**src/rtl/ps2_host_tx_if.sv**
```systemverilog
// Command-byte handshake between a controller and the PS/2 host transmitter.
// master = requesting controller, slave = ps2_host_tx.
interface ps2_host_tx_if;
  logic [7:0] tx_data;
  logic       tx_start;
  logic       tx_busy;
  logic       tx_done;
  logic       tx_error;

  modport master (
    output tx_data,
    output tx_start,
    input  tx_busy,
    input  tx_done,
    input  tx_error
  );

  modport slave (
    input  tx_data,
    input  tx_start,
    output tx_busy,
    output tx_done,
    output tx_error
  );
endinterface

```
**src/rtl/ps2_host_tx.sv**
```systemverilog
// PS/2 host-to-device transmitter: sends one command byte over open-drain clock/data.
// Optional device-clock watchdog enabled by defining PS2_TX_TIMEOUT_EN.
//
// state     | meaning
// ----------+-----------------------------------------------------------
// IDLE      | lines released, waiting for tx_start
// INHIBIT   | host holds ps2 clock low for INHIBIT_CYCLES cycles
// REQ       | start bit (data low) asserted while clock still held, 1 cycle
// SEND      | clock released; present next frame bit on each device falling edge
// ACK       | wait for 11th falling edge and sample device acknowledge
// WAIT_IDLE | wait for device to release both lines, then report done
module ps2_host_tx #(
  parameter int unsigned INHIBIT_CYCLES = 5000,
  parameter int unsigned TIMEOUT_CYCLES = 750000
) (
  input  logic            clock,
  input  logic            reset,
  ps2_host_tx_if.slave    tx,
  input  logic            ps2_clock_in,
  input  logic            ps2_data_in,
  output logic            ps2_clock_oe,
  output logic            ps2_data_oe
);

  // One down-counter serves both the inhibit interval and the watchdog.
  localparam int unsigned CNT_MAX = (TIMEOUT_CYCLES > INHIBIT_CYCLES) ? TIMEOUT_CYCLES
                                                                      : INHIBIT_CYCLES;
  localparam int unsigned CNT_W   = $clog2(CNT_MAX + 1);

  typedef enum logic [2:0] {
    S_IDLE,
    S_INHIBIT,
    S_REQ,
    S_SEND,
    S_ACK,
    S_WAIT_IDLE
  } state_t;

  state_t           state_q,     state_d;
  logic [CNT_W-1:0] cnt_q,       cnt_d;
  logic [9:0]       shift_q,     shift_d;
  logic [3:0]       bit_cnt_q,   bit_cnt_d;
  logic             clock_oe_q,  clock_oe_d;
  logic             data_oe_q,   data_oe_d;
  logic             busy_q,      busy_d;
  logic             done_q,      done_d;
  logic             error_q,     error_d;
  logic             clk_meta_q,  clk_meta_d;
  logic             clk_sync_q,  clk_sync_d;
  logic             clk_prev_q,  clk_prev_d;
  logic             data_meta_q, data_meta_d;
  logic             data_sync_q, data_sync_d;
  logic             clk_fall;

  assign clk_fall = clk_prev_q & ~clk_sync_q;

  always_comb begin
    state_d     = state_q;
    cnt_d       = cnt_q;
    shift_d     = shift_q;
    bit_cnt_d   = bit_cnt_q;
    clock_oe_d  = clock_oe_q;
    data_oe_d   = data_oe_q;
    busy_d      = busy_q;
    done_d      = 1'b0;
    error_d     = 1'b0;
    clk_meta_d  = ps2_clock_in;
    clk_sync_d  = clk_meta_q;
    clk_prev_d  = clk_sync_q;
    data_meta_d = ps2_data_in;
    data_sync_d = data_meta_q;

    case (state_q)
      S_IDLE: begin
        if (tx.tx_start) begin
          shift_d    = {1'b1, ~^tx.tx_data, tx.tx_data};
          bit_cnt_d  = 4'd0;
          cnt_d      = CNT_W'(INHIBIT_CYCLES - 1);
          clock_oe_d = 1'b1;
          data_oe_d  = 1'b0;
          busy_d     = 1'b1;
          state_d    = S_INHIBIT;
        end
      end

      S_INHIBIT: begin
        if (cnt_q == '0) begin
          data_oe_d = 1'b1;
          state_d   = S_REQ;
        end else begin
          cnt_d = cnt_q - CNT_W'(1);
        end
      end

      S_REQ: begin
        clock_oe_d = 1'b0;
        bit_cnt_d  = 4'd0;
        cnt_d      = CNT_W'(TIMEOUT_CYCLES - 1);
        state_d    = S_SEND;
      end

      S_SEND: begin
        // Device samples on its rising edge, so each bit changes while clock is low.
        if (clk_fall) begin
          data_oe_d = ~shift_q[0];
          shift_d   = {1'b1, shift_q[9:1]};
          bit_cnt_d = bit_cnt_q + 4'd1;
          if (bit_cnt_q == 4'd9) begin
            state_d = S_ACK;
          end
        end
      end

      S_ACK: begin
        if (clk_fall) begin
          if (data_sync_q) begin
            error_d   = 1'b1;
            busy_d    = 1'b0;
            data_oe_d = 1'b0;
            state_d   = S_IDLE;
          end else begin
            state_d = S_WAIT_IDLE;
          end
        end
      end

      S_WAIT_IDLE: begin
        if (clk_sync_q && data_sync_q) begin
          done_d  = 1'b1;
          busy_d  = 1'b0;
          state_d = S_IDLE;
        end
      end

      default: begin
        clock_oe_d = 1'b0;
        data_oe_d  = 1'b0;
        busy_d     = 1'b0;
        state_d    = S_IDLE;
      end
    endcase

`ifdef PS2_TX_TIMEOUT_EN
    // Watchdog restarts on every device edge; expiry overrides any other outcome.
    if (state_q == S_SEND || state_q == S_ACK || state_q == S_WAIT_IDLE) begin
      if (clk_fall) begin
        cnt_d = CNT_W'(TIMEOUT_CYCLES - 1);
      end else if (cnt_q == '0) begin
        clock_oe_d = 1'b0;
        data_oe_d  = 1'b0;
        busy_d     = 1'b0;
        done_d     = 1'b0;
        error_d    = 1'b1;
        state_d    = S_IDLE;
      end else begin
        cnt_d = cnt_q - CNT_W'(1);
      end
    end
`else
    // Without the watchdog the block waits for device edges indefinitely.
`endif
  end

  always_ff @(posedge clock) begin
    if (reset) begin
      state_q     <= S_IDLE;
      cnt_q       <= '0;
      shift_q     <= '0;
      bit_cnt_q   <= '0;
      clock_oe_q  <= 1'b0;
      data_oe_q   <= 1'b0;
      busy_q      <= 1'b0;
      done_q      <= 1'b0;
      error_q     <= 1'b0;
      clk_meta_q  <= 1'b0;
      clk_sync_q  <= 1'b0;
      clk_prev_q  <= 1'b0;
      data_meta_q <= 1'b0;
      data_sync_q <= 1'b0;
    end else begin
      state_q     <= state_d;
      cnt_q       <= cnt_d;
      shift_q     <= shift_d;
      bit_cnt_q   <= bit_cnt_d;
      clock_oe_q  <= clock_oe_d;
      data_oe_q   <= data_oe_d;
      busy_q      <= busy_d;
      done_q      <= done_d;
      error_q     <= error_d;
      clk_meta_q  <= clk_meta_d;
      clk_sync_q  <= clk_sync_d;
      clk_prev_q  <= clk_prev_d;
      data_meta_q <= data_meta_d;
      data_sync_q <= data_sync_d;
    end
  end

  assign ps2_clock_oe = clock_oe_q;
  assign ps2_data_oe  = data_oe_q;
  assign tx.tx_busy   = busy_q;
  assign tx.tx_done   = done_q;
  assign tx.tx_error  = error_q;

endmodule

```
**src/flat_wrapper.sv**
```systemverilog
// flat-port wrapper written by rule: the top's interface ports become plain ports
module ps2_host_tx_flat 
#(
  parameter int unsigned INHIBIT_CYCLES = 5000,
  parameter int unsigned TIMEOUT_CYCLES = 750000
)
  (clock, reset, ps2_clock_in, ps2_data_in, ps2_clock_oe, ps2_data_oe, tx_tx_data, tx_tx_start, tx_tx_busy, tx_tx_done, tx_tx_error);
  ps2_host_tx_if tx_i ();
  input  logic clock;
  input  logic reset;
  input  logic ps2_clock_in;
  input  logic ps2_data_in;
  output logic ps2_clock_oe;
  output logic ps2_data_oe;
  input wire logic [$bits(tx_i.tx_data)-1:0] tx_tx_data;
  input wire logic [$bits(tx_i.tx_start)-1:0] tx_tx_start;
  output wire logic [$bits(tx_i.tx_busy)-1:0] tx_tx_busy;
  output wire logic [$bits(tx_i.tx_done)-1:0] tx_tx_done;
  output wire logic [$bits(tx_i.tx_error)-1:0] tx_tx_error;
  assign tx_i.tx_data = tx_tx_data;
  assign tx_i.tx_start = tx_tx_start;
  assign tx_tx_busy = tx_i.tx_busy;
  assign tx_tx_done = tx_i.tx_done;
  assign tx_tx_error = tx_i.tx_error;
  ps2_host_tx #(.INHIBIT_CYCLES(INHIBIT_CYCLES), .TIMEOUT_CYCLES(TIMEOUT_CYCLES)) u_core (.clock(clock), .reset(reset), .tx(tx_i), .ps2_clock_in(ps2_clock_in), .ps2_data_in(ps2_data_in), .ps2_clock_oe(ps2_clock_oe), .ps2_data_oe(ps2_data_oe));
endmodule
```
**config.mk**
```make
export PLATFORM = asap7
export DESIGN_NAME = ps2_host_tx_flat
export DESIGN_NICKNAME = d
export VERILOG_FILES = /design/src/rtl/ps2_host_tx_if.sv /design/src/rtl/ps2_host_tx.sv /design/src/flat_wrapper.sv
export SDC_FILE = /design/constraint.sdc
export NUM_CORES = 1
export LEC_CHECK = 0
export BUFFER_PORTS_ARGS = -buffer_cell BUFx2_ASAP7_75t_R
export CAP_MARGIN = 25
export CORE_MARGIN = 1
export CORE_UTILIZATION = 35
export CORNER = WC
export DETAILED_ROUTE_END_ITERATION = 12
export GPL_ROUTABILITY_DRIVEN = 0
export PLACE_DENSITY = 0.62
export REMOVE_ABC_BUFFERS = 1
export SYNTH_ARGS = -nofsm -noshare
export SYNTH_HDL_FRONTEND = slang
export SYNTH_SLANG_ARGS = --single-unit
```
**constraint.sdc**
```tcl
# times in ps, capacitances in fF
create_clock -name clock -period 500 [get_ports clock]
set_clock_uncertainty 20 [all_clocks]
set_input_delay 50 -clock clock [delete_from_list [all_inputs] [get_ports clock]]
set_output_delay 50 -clock clock [all_outputs]
set_load 5 [all_outputs]
```
==> impl_metrics.env, run 1 <==
export IMPL_outcome="completed"
export IMPL_synth_area_um2=39.4
export IMPL_slew_viol_final=0
export IMPL_fin_area_um2=44.1
export IMPL_rsz0062_at_grt="no"
export IMPL_grt_ovfl_total=0
export IMPL_die_x_um=12.6
export IMPL_crit_required_ps=542
export IMPL_fin_nets=347
export IMPL_ir_worst_vdd_mv=1.51
export IMPL_seq_power_share_pct=44.3
export IMPL_powerDensity_nw_per_um2=5540
export IMPL_setup_ws_ps=20.4
export IMPL_grt_max_degree=36
export IMPL_die_h_um=12.6
export IMPL_cp_cell_sequence="AND4x1, AND5x1, AND5x2, NOR2x1, AO21x1, AOI21x1"
export IMPL_synthDistinctLibCells=32
export IMPL_syn_avg_cell_area_um2=0.130
export IMPL_finalWorstPathRequiredPeriod_ps=480
export IMPL_setup_viol=0
export IMPL_synth_cells=303
export IMPL_cts_root_buf="BUFx2"
export IMPL_grt_total_usage_pct=5.47
export IMPL_synth_flop_cell="DFFHQNx1"
export IMPL_clkTransAtPathRegs_ps=69
export IMPL_viasPerCell=6.82
export IMPL_cts_tree="built"
export IMPL_slew_limit_headroom_pct=27.3
export IMPL_yosys_area_top_type="DFFHQNx1"
export IMPL_power_leakage_nw=491
export IMPL_rows=38
export IMPL_async_flop_share_pct=0
export IMPL_power_mw=0.244
export IMPL_ant_nets=0
export IMPL_hold_viol_final=0
export IMPL_crit_slowest_cell="DFFHQNx1"
export IMPL_power_frac_comb_pct=33.1
export IMPL_fp_dieArea_um2=159
export IMPL_drc_errors=0
export IMPL_path_max_fanout=10
export IMPL_power_frac_clock_pct=22.6
export IMPL_min_path_type="in2reg"
export IMPL_grt_pass1_vias=2637
export IMPL_yosysWarningCount=1
export IMPL_cts_resized=0
export IMPL_clock_latency_ps=87
export IMPL_final_util_pct=40.8
export IMPL_dp_cells=390
export IMPL_drt_iter0_markers=55
export IMPL_io_buffers=17
export IMPL_placed_area_um2=42.2
export IMPL_routedWlPerCell_um=1.73
export IMPL_critical_path_max_stage_delay_ps=110
export IMPL_firstDrtPassIters=4
export IMPL_setup_tns_ps=0
export IMPL_p_switching_mw=0.0780
export IMPL_start_kind="flip-flop"
export IMPL_dp_hpwl_um=489
export IMPL_hold_slack_ps=13.5
export IMPL_layout_drive_gt1_share_pct=34.3
export IMPL_worstSetupEndpointType="flip-flop"
export IMPL_tightest_slew_ps=233
export IMPL_via_count=2803
export IMPL_routed_wl_um=713
export IMPL_ys_ff_latch=47
export IMPL_initial_core_util_pct=36.4
export IMPL_power_internal_mw=0.166
export IMPL_synth_top_cell_area_share_pct=34.8
export IMPL_synth_seq_area_share_pct=34.8
export IMPL_instances_no_fill=411
export IMPL_design_core_area_um2=108
export IMPL_switching_share_pct=32.0
export IMPL_max_freq_ghz=2.08
export IMPL_n_antenna_cell=0
export IMPL_synth_area_leaders="DFFHQNx1 (35%), AOI211x1 (6.2%), AO21x1 (5.6%), NAND2x1 (4.7%), OA211x2 (4.4%)"
export IMPL_cap_violations=0
export IMPL_syn_to_final_growth_pct=12.1
export IMPL_min_period_over_period_pct=95.9
export IMPL_cts_sinks=47
export IMPL_htreeDepth=2
export IMPL_worstPathArrival_ps=521
export IMPL_ios=18
export IMPL_place_ws_ps=34.4
export IMPL_grt_pass1_wl_mm=1.18
export IMPL_worst_setup_path_type="reg2reg"
export IMPL_fillers=521
export IMPL_ctsLongestPathBuffers=2
export IMPL_numCtsBuffers=5
[state kept, by name (all words and copies together), names as in the netlist]
| signal | flops |
|---|---|
| u_core.ps2_clock_oe | 1 |
| u_core.shift_q | 10 |
| u_core.clk_prev_d | 1 |
| u_core.tx.tx_done | 1 |
| u_core.clk_meta_q | 1 |
| u_core.data_sync_q | 1 |
| u_core.data_meta_q | 1 |
| u_core.ps2_data_oe | 1 |
| u_core.state_q | 3 |
| u_core.bit_cnt_q | 4 |
| u_core.tx.tx_error | 1 |
| u_core.clk_prev_q | 1 |
| u_core.cnt_q | 20 |
| u_core.tx.tx_busy | 1 |
[final timing paths]
| path | from | endpoint | slack, ps | cells after the start |
|---|---|---|---|---|
| hold reg to reg | u_core.clk_meta_q | u_core.clk_prev_d | 44 | 1 |
| setup / recovery | u_core.cnt_q[7] | u_core.cnt_q[11] | 20 | 6 |
| hold / removal | ps2_data_in | u_core.data_meta_q | 13 | 4 |
| setup reg to reg | u_core.cnt_q[7] | u_core.cnt_q[11] | 20 | 6 |
[cells in the final DEF (no fill, tap or decap)]
master | netlist | layout
AO32x1 | 5 | 5
NOR2x1 | 13 | 13
XNOR2x2 | 8 | 8
BUFx6f | 0 | 1
OA22x2 | 1 | 1
OA21x2 | 15 | 15
OA211x2 | 15 | 15
AO221x1 | 2 | 2
AOI221x1 | 1 | 1
AO21x1 | 25 | 25
OR4x1 | 6 | 6
DFFHQNx1 | 47 | 47
AOI211x1 | 14 | 14
AND5x1 | 2 | 2
OR2x2 | 2 | 2
AND4x2 | 1 | 1
AND4x1 | 10 | 10
OR5x1 | 1 | 1
NAND2x1 | 21 | 21
INVx3 | 0 | 2
AND3x1 | 18 | 18
AOI21x1 | 14 | 14
INVx1 | 23 | 23
AND5x2 | 1 | 1
BUFx3 | 3 | 1
AOI22x1 | 1 | 1
BUFx24 | 0 | 1
NOR3x1 | 2 | 2
BUFx2 | 16 | 47
AND2x2 | 18 | 18
XOR2x2 | 1 | 1
AND2x4 | 1 | 1
OR3x1 | 11 | 11
OAI21x1 | 4 | 4
[cells by family after synthesis]
family,Yosys count,synth area share [%]
buf+inv,43,6.85
xor+xnor,9,3.67
simple gates,107,25.7
flops,47,34.8
compound gates,97,28.9
[Yosys cell counts, types with 13 or more instances]
library cell  number
NOR2x1            13
INVx1             23
NAND2x1           21
BUFx2             16
AND3x1            18
AOI211x1          14
AO21x1            25
OA21x2            15
AOI21x1           14
AND2x2            18
DFFHQNx1          47
OA211x2           15
[repair_timing]
item                      in CTS  in global routing
setup buffers                  0                  0
hold endpoints to repair       2                  9
hold buffers                   4                  9
[routing by layer]
| metal | vias up | wire [um] | GRT usage [%] |
|---|---|---|---|
| M5 | 0 | 19 | 1.68 |
| M7 | - | 0 | 0 |
| M6 | 0 | 0 | 0 |
| M1 | 1148 | - | - |
| M4 | 16 | 44 | 1.21 |
| M3 | 108 | 343 | 10.9 |
| M2 | 1531 | 305 | 12.8 |
[layout make-up]
cell class                 instances  area [um^2]  share of cell area [%]
multi-input combinational        213         22.9                    52.0
sequential                        47         13.7                    31.1
timing repair buffer              44         3.30                    7.47
tap                               76         2.22                    5.02
inverter                          23         1.01                    2.28
clock buffer                       6        0.802                    1.82
clock inverter                     2        0.146                   0.330
[power groups by stage]
stage	Sequential [mW]	Clock [mW]	Combinational [mW]
detailed placement	0.112	0	0.0793
finish	0.108	0.0551	0.0808
floorplan	0.112	0	0.0642
global placement	0.112	0	0.0792
global route	0.109	0.0586	0.0850
CTS	0.108	0.0556	0.0801
[critical path: cells and delay by family (launching register included)]
| kind | cells | cell delay [ps] |
|---|---|---|
| AOI/OAI and AO/OA | 2 | 72 |
| DFF | 1 | 110 |
| and+or+nand+nor | 4 | 250 |
Power figures use the tool's default switching activity.
==> inputs of run 2 (changes only) <==
- ABC_AREA: unset -> 1
==> run 2 against run 1 <==
Against the previous run: sequential share of layout area is 1.7 points lower; critical path depth grew 2; via count decreased by 3.3%; count of clock-buffer cells in the layout fell by 1; worst setup slack improved by 9.8 ps; die area increased by 5.4%; largest power group is now combinational logic; highest routed layer unchanged.
==> impl_metrics.env, run 2 <==
export IMPL_outcome="completed"
export IMPL_cts_tree="built"
export IMPL_power_leakage_nw=505
export IMPL_ant_nets=0
export IMPL_rows=40
export IMPL_ctsLongestPathBuffers=2
export IMPL_yosys_area_top_type="DFFHQNx1"
export IMPL_layout_common_cells="DFFHQNx1 (47), NAND2x1 (46), INVx1 (40), NOR2x1 (38)"
export IMPL_fp_dieArea_um2=167
export IMPL_cts_sinks=47
export IMPL_critical_path_max_stage_delay_ps=108
export IMPL_clock_latency_ps=86
export IMPL_synth_flop_cell="DFFHQNx1"
export IMPL_syn_to_final_growth_pct=11.6
export IMPL_dr_wl_m3_um=319
export IMPL_placed_area_um2=45.6
export IMPL_cp_cell_sequence="NAND2x1, NOR2x1, NAND2x2, NAND2x1, NOR2x1, INVx2, BUFx6f, AOI21x1"
export IMPL_ys_ff_latch=47
export IMPL_finalWorstPathRequiredPeriod_ps=470
export IMPL_hold_depth=4
export IMPL_firstDrtPassIters=4
export IMPL_reg2reg_slack_ps=30
export IMPL_cts_resized=0
export IMPL_start_kind="flip-flop"
export IMPL_synth_area_leaders="DFFHQNx1 (33%), NAND2x1 (9.6%), NOR2x1 (7.9%), AOI21x1 (7.8%), AO21x1 (7.5%)"
export IMPL_reg_top3="u_core.cnt_q: 20 flops, u_core.shift_q: 10 flops, u_core.bit_cnt_q: 4 flops"
export IMPL_worst_setup_path_type="reg2reg"
export IMPL_crit_required_ps=549
export IMPL_synth_most_common_cell="DFFHQNx1"
export IMPL_synth_top_cell_area_share_pct=32.7
export IMPL_grt_pass1_wl_mm=1.15
export IMPL_grt_ovfl_total=0
export IMPL_crit_slowest_cell="DFFHQNx1"
export IMPL_worstSetupEndpointType="flip-flop"
export IMPL_io_buffers=17
export IMPL_min_delay_start="tx_tx_start"
export IMPL_synth_area_um2=41.9
export IMPL_die_x_um=12.9
export IMPL_viasPerCell=5.92
export IMPL_yosysWarningCount=1
export IMPL_tightest_slew_ps=202
export IMPL_min_path_type="in2reg"
export IMPL_grt_pass1_vias=2588
export IMPL_powerDensity_nw_per_um2=8650
export IMPL_synth_cells=343
export IMPL_wl_m4_um=34
export IMPL_slew_viol_final=0
export IMPL_initial_core_util_pct=35.5
export IMPL_via_count=2710
export IMPL_drc_errors=0
export IMPL_slew_limit_headroom_pct=36.9
export IMPL_wl_m2_um=302
export IMPL_cap_violations=0
export IMPL_ys_top_cells_by_count="DFFHQNx1 (47), NAND2x1 (46), INVx1 (40)"
export IMPL_r2r_start="u_core.state_q[1]"
export IMPL_fin_area_um2=46.7
export IMPL_clkTransAtPathRegs_ps=44
export IMPL_hold_viol_final=0
export IMPL_dp_hpwl_um=495
export IMPL_design_core_area_um2=118
export IMPL_holdPathEnd="u_core.tx.tx_busy"
export IMPL_max_freq_ghz=2.13
export IMPL_worstPathArrival_ps=519
export IMPL_fin_nets=390
export IMPL_numCtsBuffers=5
export IMPL_final_common_cell="DFFHQNx1"
export IMPL_synth_seq_area_share_pct=32.7
export IMPL_setup_tns_ps=0
export IMPL_largest_register="u_core.cnt_q"
export IMPL_rr_endpoint="u_core.shift_q[3]"
export IMPL_largest_reg_flops=20
export IMPL_rsz0062_at_grt="no"
export IMPL_syn_avg_cell_area_um2=0.122
export IMPL_n_antenna_cell=0
export IMPL_die_h_um=12.9
export IMPL_grt_total_usage_pct=5.25
export IMPL_setup_viol=0
export IMPL_ir_worst_vdd_mv=3.78
export IMPL_path_max_fanout=11
export IMPL_final_util_pct=39.7
export IMPL_synthDistinctLibCells=29
export IMPL_routedWlPerCell_um=1.47
export IMPL_grt_max_degree=34
export IMPL_async_flop_share_pct=0
export IMPL_ios=18
export IMPL_critical_path_top_delay_family="simple AND/OR/NAND/NOR gates"
export IMPL_worstRegToRegCells=8
export IMPL_layout_drive_gt1_share_pct=26.5
export IMPL_cts_root_buf="BUFx4"
export IMPL_routed_wl_um=673
export IMPL_crit_buf_inv=2
export IMPL_drt_iter0_markers=35
export IMPL_htreeDepth=2
export IMPL_min_period_over_period_pct=94.0
==> run 2: worst max-delay path by stage <==
stage / from / endpoint / slack (ps) / cells past startpoint
6_report: u_core.state_q[1] / u_core.shift_q[3] / 30 / 8
4_1_cts: u_core.state_q[1] / u_core.shift_q[6] / 31 / 8
3_5_place_dp: u_core.state_q[1] / u_core.shift_q[1] / 34 / 8
2_1_floorplan: u_core.state_q[2] / u_core.cnt_q[11] / -120 / 7
3_3_place_gp: u_core.state_q[1] / u_core.state_q[2] / 47 / 9
5_1_grt: u_core.state_q[1] / u_core.shift_q[3] / 10 / 8
==> run 2: worst register-to-register path, delay by kind of cell (launching register included) <==
| kind | cells | stage delay [ps] |
|---|---|---|
| simple gates | 5 | 219 |
| compound gates | 1 | 19 |
| buf+inv | 2 | 89 |
| flops | 1 | 108 |
==> run 2: cells by family (layout without fill, tap and decap cells) <==
family,count (synthesis),in the layout,synth area share [%]
simple gates,127,127,29.2
compound gates,100,100,25.5
buf+inv,57,92,8.01
flops,47,47,32.7
xor+xnor,12,12,4.60
==> run 2: stage by stage <==
step | setup slack (ps) | hold WS, ps | instances | power [mW]
2_1_floorplan | -120 | 21.3 | 330 | 0.326
3_3_place_gp | 46.6 | 52.6 | 445 | 0.359
3_5_place_dp | 34.2 | 53.4 | 445 | 0.360
4_1_cts | 31.3 | 14.9 | 458 | 0.407
5_1_grt | 9.66 | 13.5 | 458 | 0.423
6_report | 30.1 | 15.7 | 458 | 0.404
==> run 2: layout make-up <==
class | count | area, um^2
multi-input cells | 239 | 24.8
flip-flops and latches | 47 | 13.7
inverters | 44 | 2.00
clock inverters | 3 | 0.292
clock buffers | 5 | 0.510
repair buffers | 40 | 3.09
well taps | 80 | 2.33
fillers | 598 | 71.1
==> run 2: power by group <==
| part | switching, mW | internal (mW) | total, mW | leakage (nW) |
|---|---|---|---|---|
| registers | 0.0196 | 0.125 | 0.145 | 129 |
| logic | 0.123 | 0.0873 | 0.211 | 363 |
| clock network | 0.0313 | 0.0172 | 0.0485 | 13.2 |
==> run 2: timing repair <==
item,4_1_cts,5_1_grt
hold buffers,5,0
setup buffers,0,0
hold endpoints to repair,4,0
==> run 2: layer usage <==
layer  track usage, %  up-vias  part of all wire, %
M7                  0        -                    0
M6                  0        0                    0
M5               1.73        0                  2.7
M4               1.24       15                  5.1
M3               10.5       80                   47
M2               12.2     1441                   45
M1                  -     1174                    -
==> inputs of run 3 (changes only) <==
- CORE_MARGIN: 1 -> 0.75
- CORE_UTILIZATION: 35 -> 55
- GPL_TIMING_DRIVEN: unset -> 0
- PLACE_DENSITY: 0.62 -> 0.85
==> run 3 against run 2 <==
Against the previous run: flip-flop and latch count unchanged; first-iteration DRC count rose by 89%; count of clock-buffer cells in the layout increased by 2; worst hold slack got worse by 13 ps; wire length down 1.3%; combinational power grew 7%; sequential power about the same; power up 9.5%; largest cell class unchanged; die area is 38% lower; fmax fell by 4.1%; clock power is 49% higher; final cell count fell by 1.1%.
==> impl_metrics.env, run 3 (synthesized netlist as in run 2, its figures left out) <==
export IMPL_routed_wl_um=664
export IMPL_drt_iter0_markers=66
export IMPL_design_core_area_um2=75.1
export IMPL_ctsLongestPathBuffers=2
export IMPL_cts_sinks=47
export IMPL_ant_nets=0
export IMPL_setup_tns_ps=0
export IMPL_viasPerCell=6.37
export IMPL_crit_required_ps=545
export IMPL_max_freq_ghz=2.04
export IMPL_min_path_type="in2reg"
export IMPL_path_max_fanout=8
export IMPL_grt_total_usage_pct=7.99
export IMPL_slew_limit_headroom_pct=21.1
export IMPL_hold_viol_final=0
export IMPL_largest_register="u_core.cnt_q"
export IMPL_n_antenna_cell=0
export IMPL_final_util_pct=64.1
export IMPL_r2r_start="u_core.cnt_q[4]"
export IMPL_cap_violations=0
export IMPL_min_period_over_period_pct=98.0
export IMPL_power_mw=0.443
export IMPL_seq_area_um2=13.7
export IMPL_min_delay_start="tx_tx_start"
export IMPL_grt_max_degree=35
export IMPL_cp_cell_sequence="NAND2x1, NOR2x1, NAND2x2, NOR2x2, AOI21x1, OAI21x1, BUFx6f, BUFx6f, NAND2x1, AND3x1"
export IMPL_outcome="completed"
export IMPL_hold_depth=4
export IMPL_routedWlPerCell_um=1.47
export IMPL_rr_endpoint="u_core.cnt_q[2]"
export IMPL_power_leakage_nw=541
export IMPL_worstRegToRegCells=10
export IMPL_dr_wl_m3_um=351
export IMPL_slew_viol_final=0
export IMPL_start_kind="flip-flop"
export IMPL_multi_input_area_um2=25.1
export IMPL_cts_tree="built"
export IMPL_crit_slowest_cell="DFFHQNx1"
export IMPL_setup_viol=0
export IMPL_worst_setup_path_type="reg2reg"
export IMPL_firstDrtPassIters=3
export IMPL_ir_worst_vdd_mv=2.56
export IMPL_drc_errors=0
export IMPL_htreeDepth=2
export IMPL_reg2reg_slack_ps=10
export IMPL_reg_top3="u_core.cnt_q: 20 flops, u_core.shift_q: 10 flops, u_core.bit_cnt_q: 4 flops"
export IMPL_cts_root_buf="BUFx2"
export IMPL_initial_core_util_pct=55.7
export IMPL_grt_pass1_wl_mm=1.09
export IMPL_critical_path_max_stage_delay_ps=120
export IMPL_worstSetupEndpointType="flip-flop"
export IMPL_die_x_um=10.2
export IMPL_grt_ovfl_total=0
export IMPL_crit_buf_inv=2
export IMPL_ios=18
export IMPL_via_count=2885
export IMPL_layout_common_cells="BUFx2 (51), DFFHQNx1 (47), NAND2x1 (46), INVx1 (40), NOR2x1 (37)"
export IMPL_syn_to_final_growth_pct=14.9
export IMPL_numCtsBuffers=5
export IMPL_worstPathArrival_ps=535
export IMPL_fp_dieArea_um2=105
export IMPL_clock_latency_ps=89
export IMPL_critical_path_top_delay_family="simple AND/OR/NAND/NOR gates"
export IMPL_rows=32
export IMPL_layout_drive_gt1_share_pct=29.3
export IMPL_fillers=351
export IMPL_grt_pass1_vias=2660
export IMPL_tightest_slew_ps=252
export IMPL_hold_slack_ps=2.63
export IMPL_finalWorstPathRequiredPeriod_ps=490
export IMPL_powerDensity_nw_per_um2=9200
export IMPL_wl_m2_um=261
export IMPL_dp_hpwl_um=444
export IMPL_final_common_cell="BUFx2"
export IMPL_crit_start="u_core.cnt_q[4]"
export IMPL_wl_m4_um=37
export IMPL_fin_nets=401
export IMPL_io_buffers=17
export IMPL_die_h_um=10.2
export IMPL_holdPathEnd="u_core.ps2_clock_oe"
export IMPL_largest_reg_flops=20
export IMPL_clkTransAtPathRegs_ps=73
export IMPL_rsz0062_at_grt="yes"
run 3: worst max path at each step:
| stage | slack, ps | endpoint | cells after the start |
|---|---|---|---|
| 4_1_cts | 4 | u_core.cnt_q[17] | 11 |
| 5_1_grt | -3 | u_core.cnt_q[2] | 10 |
| 3_3_place_gp | -219 | u_core.cnt_q[11] | 7 |
| 2_1_floorplan | -120 | u_core.cnt_q[11] | 7 |
| 6_report | 10 | u_core.cnt_q[2] | 10 |
| 3_5_place_dp | -116 | u_core.cnt_q[2] | 9 |
run 3: worst reg2reg max path, stage delays in order (launching register included):
cell      delay [ps]
DFFHQNx1         120
NAND2x1           33
NOR2x1            27
NAND2x2           36
NOR2x2            31
AOI21x1           31
OAI21x1           35
BUFx6f            43
BUFx6f            36
NAND2x1           18
AND3x1            39
run 3: metrics by stage:
stage                     std cells  setup slack, ps  cell area, um^2
after floorplan                 330             -120             40.5
after global placement          411             -219             43.6
after detailed placement        414             -116             44.1
after CTS                       438             4.29             46.9
after global routing            453            -2.81             48.1
final                           453             10.0             48.1
run 3: where the power goes:
part	internal [mW]	total [mW]	switching, mW
Sequential	0.126	0.145	0.0195
Clock	0.0409	0.0722	0.0313
Combinational	0.0969	0.225	0.128
Total	0.263	0.443	0.179
run 3: layout make-up:
class                           instances  share of cell area (%)
Multi-Input combinational cell        239                    52.2
Sequential cell                        47                    28.5
Timing Repair Buffer                   51                    8.36
Inverter                               44                    4.27
Tap cell                               64                    3.88
Clock buffer                            7                    2.58
Clock inverter                          1                   0.242
run 3: routing by layer:
| metal | global-route usage (%) | vias up | share of wire (%) |
|---|---|---|---|
| M7 | 0 | - | 0 |
| M1 | - | 1196 | - |
| M3 | 17.1 | 109 | 53 |
| M2 | 17.8 | 1562 | 39 |
| M5 | 1.92 | 0 | 2.0 |
| M4 | 1.64 | 18 | 5.6 |
| M6 | 0 | 0 | 0 |
run 3: timing repair:
| item | CTS | global route |
|---|---|---|
| resized for setup | 7 | 2 |
| endpoints found under the setup margin | 25 | 13 |
| pin swaps | 1 | 7 |
| hold buffers | 5 | 0 |
| setup buffers | 11 | 15 |
| hold endpoints to repair | 4 | 0 |
